`config.mk`:
```
export PLATFORM = ihp-sg13g2
export DESIGN_NAME = fetch_decode_buffer_flat
export DESIGN_NICKNAME = d
export VERILOG_FILES = /design/src/rtl/fetch_decode_buffer_if.sv /design/src/rtl/fetch_decode_buffer.sv /design/src/flat_wrapper.sv
export SDC_FILE = /design/constraint.sdc
export NUM_CORES = 1
export LEC_CHECK = 0
export BUFFER_PORTS_ARGS = -buffer_cell sg13g2_buf_4
export CAP_MARGIN = 20
export CORE_MARGIN = 20
export CORE_UTILIZATION = 39
export CTS_BUF_LIST = sg13g2_buf_8
export CTS_CLUSTER_SIZE = 4
export DETAILED_ROUTE_END_ITERATION = 16
export PLACE_DENSITY = 0.63
export SYNTH_ARGS = -nofsm -noshare
export SYNTH_HDL_FRONTEND = slang
export SYNTH_SLANG_ARGS = --single-unit
```
`constraint.sdc`:
```
create_clock -name i_clk -period 1.2 [get_ports i_clk]
set_clock_uncertainty 0.2 [all_clocks]
set_input_delay 0.06 -clock i_clk [delete_from_list [all_inputs] [get_ports i_clk]]
set_output_delay 0.06 -clock i_clk [all_outputs]
set_load 0.01 [all_outputs]
```
`src/rtl/fetch_decode_buffer_if.sv`:
```
// Handshake bundle between the fetch stage, the fetch/decode buffer and the decode stage.
// The master side represents fetch plus decode together; the buffer itself takes the slave side.
interface fetch_decode_buffer_if #(
  parameter int unsigned ADDR_WIDTH  = 64,
  parameter int unsigned INSTR_WIDTH = 32,
  parameter int unsigned DEPTH       = 2
);
  localparam int unsigned CNT_W = $clog2(DEPTH) + 1;

  logic                   i_flush;
  logic                   i_valid;
  logic                   o_ready;
  logic [INSTR_WIDTH-1:0] i_instr;
  logic [ADDR_WIDTH-1:0]  i_pc;
  logic [ADDR_WIDTH-1:0]  i_pc_plus4;
  logic                   o_valid;
  logic                   i_ready;
  logic [INSTR_WIDTH-1:0] o_instr;
  logic [ADDR_WIDTH-1:0]  o_pc;
  logic [ADDR_WIDTH-1:0]  o_pc_plus4;
  logic [6:0]             o_op;
  logic [CNT_W-1:0]       o_count;

  modport master (
    output i_flush, i_valid, i_instr, i_pc, i_pc_plus4, i_ready,
    input  o_ready, o_valid, o_instr, o_pc, o_pc_plus4, o_op, o_count
  );

  modport slave (
    input  i_flush, i_valid, i_instr, i_pc, i_pc_plus4, i_ready,
    output o_ready, o_valid, o_instr, o_pc, o_pc_plus4, o_op, o_count
  );
endinterface

```
`src/rtl/fetch_decode_buffer.sv`:
```
// Small FIFO of {instr, pc, pc+4} between fetch and decode; no fall-through, flush drops everything.
// An empty buffer presents a NOP bubble (addi x0,x0,0) so the decoder issues a harmless write to x0.
module fetch_decode_buffer #(
  parameter int unsigned ADDR_WIDTH  = 64,
  parameter int unsigned INSTR_WIDTH = 32,
  parameter int unsigned DEPTH       = 2
) (
  input logic                  i_clk,
  input logic                  i_arstn,
  fetch_decode_buffer_if.slave bus
);
  localparam int unsigned PTR_W = $clog2(DEPTH);
  localparam int unsigned CNT_W = $clog2(DEPTH) + 1;
  localparam logic [INSTR_WIDTH-1:0] NOP_INSTR = INSTR_WIDTH'(32'h0000_0013);

  logic [INSTR_WIDTH-1:0] instr_mem [DEPTH];
  logic [ADDR_WIDTH-1:0]  pc_mem    [DEPTH];
  logic [ADDR_WIDTH-1:0]  pc4_mem   [DEPTH];

  logic [PTR_W-1:0] wr_ptr;
  logic [PTR_W-1:0] rd_ptr;
  logic [CNT_W-1:0] count;

  logic not_full;
  logic not_empty;
  logic push;
  logic pop;

  logic [INSTR_WIDTH-1:0] head_instr;
  logic [ADDR_WIDTH-1:0]  head_pc;
  logic [ADDR_WIDTH-1:0]  head_pc4;

  assign not_full  = (count < CNT_W'(DEPTH));
  assign not_empty = (count != '0);
  assign push      = bus.i_valid & not_full;
  assign pop       = not_empty & bus.i_ready;

  // Occupancy and pointers; flush outranks any same-cycle push or pop.
  always_ff @(posedge i_clk or negedge i_arstn) begin
    if (!i_arstn) begin
      wr_ptr <= '0;
      rd_ptr <= '0;
      count  <= '0;
    end else if (bus.i_flush) begin
      wr_ptr <= '0;
      rd_ptr <= '0;
      count  <= '0;
    end else begin
      if (push) begin
        wr_ptr <= wr_ptr + PTR_W'(1);
      end
      if (pop) begin
        rd_ptr <= rd_ptr + PTR_W'(1);
      end
      if (push && !pop) begin
        count <= count + CNT_W'(1);
      end else if (pop && !push) begin
        count <= count - CNT_W'(1);
      end
    end
  end

  // Entry storage is deliberately left unreset; only occupancy decides what is visible.
  always_ff @(posedge i_clk) begin
    if (push && !bus.i_flush) begin
      instr_mem[wr_ptr] <= bus.i_instr;
      pc_mem[wr_ptr]    <= bus.i_pc;
      pc4_mem[wr_ptr]   <= bus.i_pc_plus4;
    end
  end

  // Head selection with bubble substitution when empty.
  always_comb begin
    head_instr = NOP_INSTR;
    head_pc    = '0;
    head_pc4   = '0;
    if (not_empty) begin
      head_instr = instr_mem[rd_ptr];
      head_pc    = pc_mem[rd_ptr];
      head_pc4   = pc4_mem[rd_ptr];
    end
  end

  assign bus.o_ready    = not_full;
  assign bus.o_valid    = not_empty;
  assign bus.o_instr    = head_instr;
  assign bus.o_pc       = head_pc;
  assign bus.o_pc_plus4 = head_pc4;
  assign bus.o_op       = head_instr[6:0];
  assign bus.o_count    = count;
endmodule

```
`src/flat_wrapper.sv`:
```
// flat-port wrapper written by rule: the top's interface ports become plain ports
module fetch_decode_buffer_flat 
#(
  parameter int unsigned ADDR_WIDTH  = 64,
  parameter int unsigned INSTR_WIDTH = 32,
  parameter int unsigned DEPTH       = 2
)
  (i_clk, i_arstn, bus_i_flush, bus_i_valid, bus_i_instr, bus_i_pc, bus_i_pc_plus4, bus_i_ready, bus_o_ready, bus_o_valid, bus_o_instr, bus_o_pc, bus_o_pc_plus4, bus_o_op, bus_o_count);
  fetch_decode_buffer_if #(.ADDR_WIDTH(ADDR_WIDTH), .INSTR_WIDTH(INSTR_WIDTH), .DEPTH(DEPTH)) bus_i ();
  input logic i_clk;
  input logic i_arstn;
  input wire logic [$bits(bus_i.i_flush)-1:0] bus_i_flush;
  input wire logic [$bits(bus_i.i_valid)-1:0] bus_i_valid;
  input wire logic [$bits(bus_i.i_instr)-1:0] bus_i_instr;
  input wire logic [$bits(bus_i.i_pc)-1:0] bus_i_pc;
  input wire logic [$bits(bus_i.i_pc_plus4)-1:0] bus_i_pc_plus4;
  input wire logic [$bits(bus_i.i_ready)-1:0] bus_i_ready;
  output wire logic [$bits(bus_i.o_ready)-1:0] bus_o_ready;
  output wire logic [$bits(bus_i.o_valid)-1:0] bus_o_valid;
  output wire logic [$bits(bus_i.o_instr)-1:0] bus_o_instr;
  output wire logic [$bits(bus_i.o_pc)-1:0] bus_o_pc;
  output wire logic [$bits(bus_i.o_pc_plus4)-1:0] bus_o_pc_plus4;
  output wire logic [$bits(bus_i.o_op)-1:0] bus_o_op;
  output wire logic [$bits(bus_i.o_count)-1:0] bus_o_count;
  assign bus_i.i_flush = bus_i_flush;
  assign bus_i.i_valid = bus_i_valid;
  assign bus_i.i_instr = bus_i_instr;
  assign bus_i.i_pc = bus_i_pc;
  assign bus_i.i_pc_plus4 = bus_i_pc_plus4;
  assign bus_i.i_ready = bus_i_ready;
  assign bus_o_ready = bus_i.o_ready;
  assign bus_o_valid = bus_i.o_valid;
  assign bus_o_instr = bus_i.o_instr;
  assign bus_o_pc = bus_i.o_pc;
  assign bus_o_pc_plus4 = bus_i.o_pc_plus4;
  assign bus_o_op = bus_i.o_op;
  assign bus_o_count = bus_i.o_count;
  fetch_decode_buffer #(.ADDR_WIDTH(ADDR_WIDTH), .INSTR_WIDTH(INSTR_WIDTH), .DEPTH(DEPTH)) u_core (.i_clk(i_clk), .i_arstn(i_arstn), .bus(bus_i));
endmodule
```
## Word level (Yosys, flattened, before mapping)

Memories as Yosys holds them, arrays and structs flattened.
Cells that the tools add are included.

- Register bits: 4
- RAM bits: 320
- Input bits: 165
- Output and inout port bits: 171
- Logic and storage cells: 35
- Memories kept: 3

- Add/sub/neg operators: 4
- Magnitude comparators: 1
- Mux-type cells: 12
- Bitwise operators: 2
- Reductions and logical operators: 10

Memory list:

| name | words | width | rd ports | clocked after Yosys merged registers in | wr ports | RTL line | RTL |
|---|---|---|---|---|---|---|---|
| u_core.pc4_mem | 2 | 64 | 1 | 0 | 1 | fetch_decode_buffer.sv:18 | `logic [ADDR_WIDTH-1:0] pc4_mem [DEPTH];` |
| u_core.pc_mem | 2 | 64 | 1 | 0 | 1 | fetch_decode_buffer.sv:17 | `logic [ADDR_WIDTH-1:0] pc_mem [DEPTH];` |
| u_core.instr_mem | 2 | 32 | 1 | 0 | 1 | fetch_decode_buffer.sv:16 | `logic [INSTR_WIDTH-1:0] instr_mem [DEPTH];` |

Operators with widths:

| operator | number |
|---|---|
| two-way mux 64 bit | 2 |
| two-way mux 32 bit | 1 |
| two-way mux 1 bit | 6 |
| two-way mux 2 bit | 3 |
| nonzero test 2 bit | 3 |
| logical AND 1 bit | 3 |
| zero test 1 bit | 3 |
| nonzero test 3 bit | 1 |
| adder 1 bit, second input constant | 2 |
| adder 2 x 1 -> 2 bit, second input constant | 1 |
| AND 1 bit | 2 |
| less-than comparator 2 bit, second input constant | 1 |
| subtractor 2 x 1 -> 2 bit, second input constant | 1 |

## Longest topological paths before layout

- Depth after elaboration: 7
- Mapped depth: 7
- Mapped depth without buffers: 4

## Worst setup path after synthesis

OpenSTA, ideal clock, no wires.

- Path type: flip-flop to flip-flop
- Start: register u_core.count[1] (netlist: u_core.bus.o_count[1])
- End: memory u_core.instr_mem[0][0]
- Setup time: 0.122 ns
- Data arrival time: 0.974 ns
- Required time: 0.878 ns
- Setup slack: -0.095 ns
- Stages on the path, launching flop included: 8
- Path buffers: 4
- Clock period less this slack: 1.295 ns
- Cell sequence: dfrbpq_1 -> buf_8 -> nand2b_2 -> nor3_2 -> buf_8 -> buf_16 -> buf_16 -> mux2_1

- Cells in the longest elaborated chain, start to end: 5

RTL lines:

| what | RTL line | RTL |
|---|---|---|
| from (decl) | fetch_decode_buffer.sv:22 | `logic [CNT_W-1:0] count;` |
| from (signal assigned) | fetch_decode_buffer.sv:56 | `count <= count + CNT_W'(1);` |
| from (signal assigned) | fetch_decode_buffer.sv:58 | `count <= count - CNT_W'(1);` |
| less-than comparator 2 bit | fetch_decode_buffer.sv:33 | `assign not_full = (count < CNT_W'(DEPTH));` |
| AND 1 bit | fetch_decode_buffer.sv:35 | `assign push = bus.i_valid & not_full;` |
| logical AND 1 bit | fetch_decode_buffer.sv:65 | `if (push && !bus.i_flush) begin` |
| two-way mux 1 bit | fetch_decode_buffer.sv:65 |  |
| two-way mux 1 bit (implied by the code) | fetch_decode_buffer.sv:66 | `instr_mem[wr_ptr] <= bus.i_instr;` |
| to (decl) | fetch_decode_buffer.sv:16 |  |

No other way between the ends.

## Worst setup path in the final report

- Start: register u_core.rd_ptr
- End: output bus_o_pc_plus4[18]

- Cells in the longest elaborated chain, start to end: 2

RTL lines:

| what | RTL line | RTL |
|---|---|---|
| from (decl) | fetch_decode_buffer.sv:21 | `logic [PTR_W-1:0] rd_ptr;` |
| from (signal assigned) | fetch_decode_buffer.sv:53 | `rd_ptr <= rd_ptr + PTR_W'(1);` |
| memory read (2 x 64 bit) | n/a |  |
| two-way mux 64 bit | fetch_decode_buffer.sv:77 | `if (not_empty) begin` |
| to (decl) | flat_wrapper.sv:22 | `output wire logic [$bits(bus_i.o_pc_plus4)-1:0] bus_o_pc_plus4;` |

No other way between the ends.

==> run summary <==
outcome = finished with violations
failing checks = fanout limit, setup timing
Yosys warnings = 1
Worst-Margin Slew = 0.1553 ns
part of the Yosys area used for sequential elements = 57.13%
root buf cell = buf_8
ANT nets after route = 0
max-slew violations = 0
RSZ-0062 raised after global routing = yes
Buf/Inv on CP = 5
routability cong. = 0.5664
grt ovf = 0
Total Routing Usage GR = 8.551%
DP Cell Count = 1981
initial antenna violation count = 0
Post-Syn Area per Cell = 22.30 µm²
area of the die = 94190 µm²
Power Total = 37.35 mW
largest net degree at the start of global routing = 17
f_max = 673.8 MHz
vias in the first global route = 12899
maximum vdd drop = 0.04400 V
Area growth syn-to-layout = 66.11%
Die Y-Extent = 306.9 µm
Post-Place Setup Slack = -0.2981 ns
CP max stage delay = 0.21 ns
later-pin clock latency in the skew report = 0.34 ns
fin crit share = 123.7%
max-fanout violation count = 1
DR vias/cell = 5.037
final setup vio count = 485
critical path launch point type = flop
Yosys reg bits = 324
initial DRC count = 484
first-pass GRT wire length = 93640 µm
crit-path leading delay family = buffers and inverters
Compound-Gate Fraction of Synth Area = 5.335%
clock sink count = 324
pwr/cell area = 809.3 nW/µm²
CTS buffer count = 98
Synth area leader = dfrbpq_1
# Max-Cap Violations = 0
simple logic cell fraction of the synthesized area = 9.887%
I/O pin cnt = 336
Post-Layout Cell Count = 2311
first-pass iteration count of the detailed router = 4
RR Endpoint = u_core.instr_mem[1][0]$_DFFE_PP_
Critical Path, Cell by Cell = buf_1 > buf_8 > buf_8 > buf_2 > nand2b_1 > a21oi_2 > buf_4
crit path from = u_core.rd_ptr$_DFFE_PN0P_
FF-to-FF setup slack = -0.13 ns
Filler cells = 2999
post-synth top area share = 57.13%
min Tclk post-route = 1.484 ns
clk buf depth = 3
Initial Util = 39.99%
Die X = 306.9 µm
critical path class = flop to output pin
Worst-path clk slew = 0.03 ns
CTS tree = built
Setup crit end kind = output pin
Synth Cell Area = 27780 µm²
cells on worst reg2reg path = 5
Syn Inst Count = 1246
hpwl dp = 45480 µm
Hold Path Depth = 3
largest family of logic cells by synthesized area = multiplexers
IO buf count = 335
Unique masters post-synth = 21
HP Start = bus_i_flush
arrival time at the worst endpoint = 1.22 ns
reg-to-reg startpoint = u_core.bus.o_count[1]$_DFFE_PN0P_
WP data required = 0.94 ns
headroom to the max-slew limit = 93.81%
post-route core utilization = 66.42%
num rows = 69
DRC = 0
multiplexer share of the synthesized area = 20.97%
Lkg Pwr = 2036 nW
Hold Path Sink = u_core.rd_ptr$_DFFE_PN0P_
xor and xnor area share after synthesis = 0.05224%
main area contributors after synthesis = dfrbpq_1, mux2_1, nand2b_1, a21oi_1, nand2_1
Hold Path Class = primary input to flop
Final Worst Setup Slack = -0.2840 ns
DR vias = 11641
htree depth = 4
commonest non-fill, non-tap cells in the layout = dfrbpq_1, mux2_1, tiehi
commonest non-fill, non-tap cell in the layout = dfrbpq_1
CP max FO = 7
diode count = 0
Crit path top cell by count = buf_8
Hold Vio Cnt, Final = 0
slowest CP cell = dfrbpq_2
Core Region = 69480 µm²
WL final = 63480 µm
nets = 2459
fraction of layout cells with a size suffix above 1 = 34.44%
WL per Instance = 27.47 µm
Hold Slack = 0.07252 ns
# Taps = 0
worst reg2reg max path, stage delays in order (launching register included):
cell	delay, ns
dfrbpq_2	0.19
nand2b_2	0.14
nor3_2	0.17
buf_8	0.15
buf_2	0.17
mux2_1	0.19
per-layer routing:
layer / up-vias / global-route usage (%) / share of wire (%) / wire length, µm
Metal1: 6328 / - / - / -
Metal2: 5227 / 20.77 / 55 / 34820
Metal3: 86 / 14.09 / 44 / 28120
Metal4: 0 / 0 / 0.85 / 540
Metal5: - / 0 / 0 / 0
flip-flops by register name, indices dropped and copies added (netlist names):
signal              flops
u_core.pc4_mem        128
u_core.pc_mem         128
u_core.instr_mem       64
u_core.bus.o_count      2
u_core.rd_ptr           1
u_core.wr_ptr           1
through the flow:
step / setup TNS [ns] / cell area (µm²)
after floorplan: -15.59 / 30100
after global routing: -103.42 / 46150
final: -64.38 / 46150
after global placement: -13.96 / 36020
after detailed placement: -24.46 / 36040
after CTS: -65.79 / 43970
power by group:
part / internal, mW / switching, mW
Combinational: 4.83 / 2.52
Clock: 6.87 / 3.51
Sequential: 18.6 / 1.06
synthesized netlist by cell type:
master    instances
dfrbpq_1        324
mux2_1          320
nand2_1         162
nand2b_1        161
a21oi_1         160
buf_1            56
buf_16           22
buf_8            15
buf_2             6
inv_1             4
nand3_1           3
nor2_1            2
nor3_2            2
o21ai_1           2
a21o_1            1
mux2_2            1
nand2b_2          1
nand3b_1          1
nor2b_1           1
tiehi             1
xnor2_1           1
worst max path at each step:
stage,cells after the start,to,slack (ns)
final,7,bus_o_pc_plus4[18],-0.28
after global routing,7,bus_o_pc[34],-0.39
after CTS,7,bus_o_instr[4],-0.34
after detailed placement,7,bus_o_pc[34],-0.30
after global placement,6,bus_o_pc_plus4[20],-0.11
after floorplan,7,u_core.instr_mem[0][0]$_DFFE_PP_,-0.08
cells by family after synthesis:
family / Yosys count
AND/OR/NAND/NOR: 333
flip-flops: 324
multiplexers: 321
AO/OA/AOI/OAI: 163
buffers and inverters: 103
XOR/XNOR: 1
other: 1
repair_timing:
action	in CTS	in global routing
endpoints found under the hold margin	328	0
gates resized for setup	322	172
hold buffers	164	0
setup endpoints to repair	444	490
setup buffers	13	42
pin swaps	87	37
area by class of cell:
type                            count  area (µm²)  share of cell area (%)
Tie cell                          320        2322                   5.032
Clock inverter                      4       21.77                 0.04718
Clock buffer                      113        2665                   5.775
Inverter                            4       34.47                 0.07469
Sequential cell                   324       15880                   34.40
Timing Repair Buffer              728       14320                   31.02
Multi-Input combinational cell    818       10920                   23.65
Power figures use the tool's default switching activity.
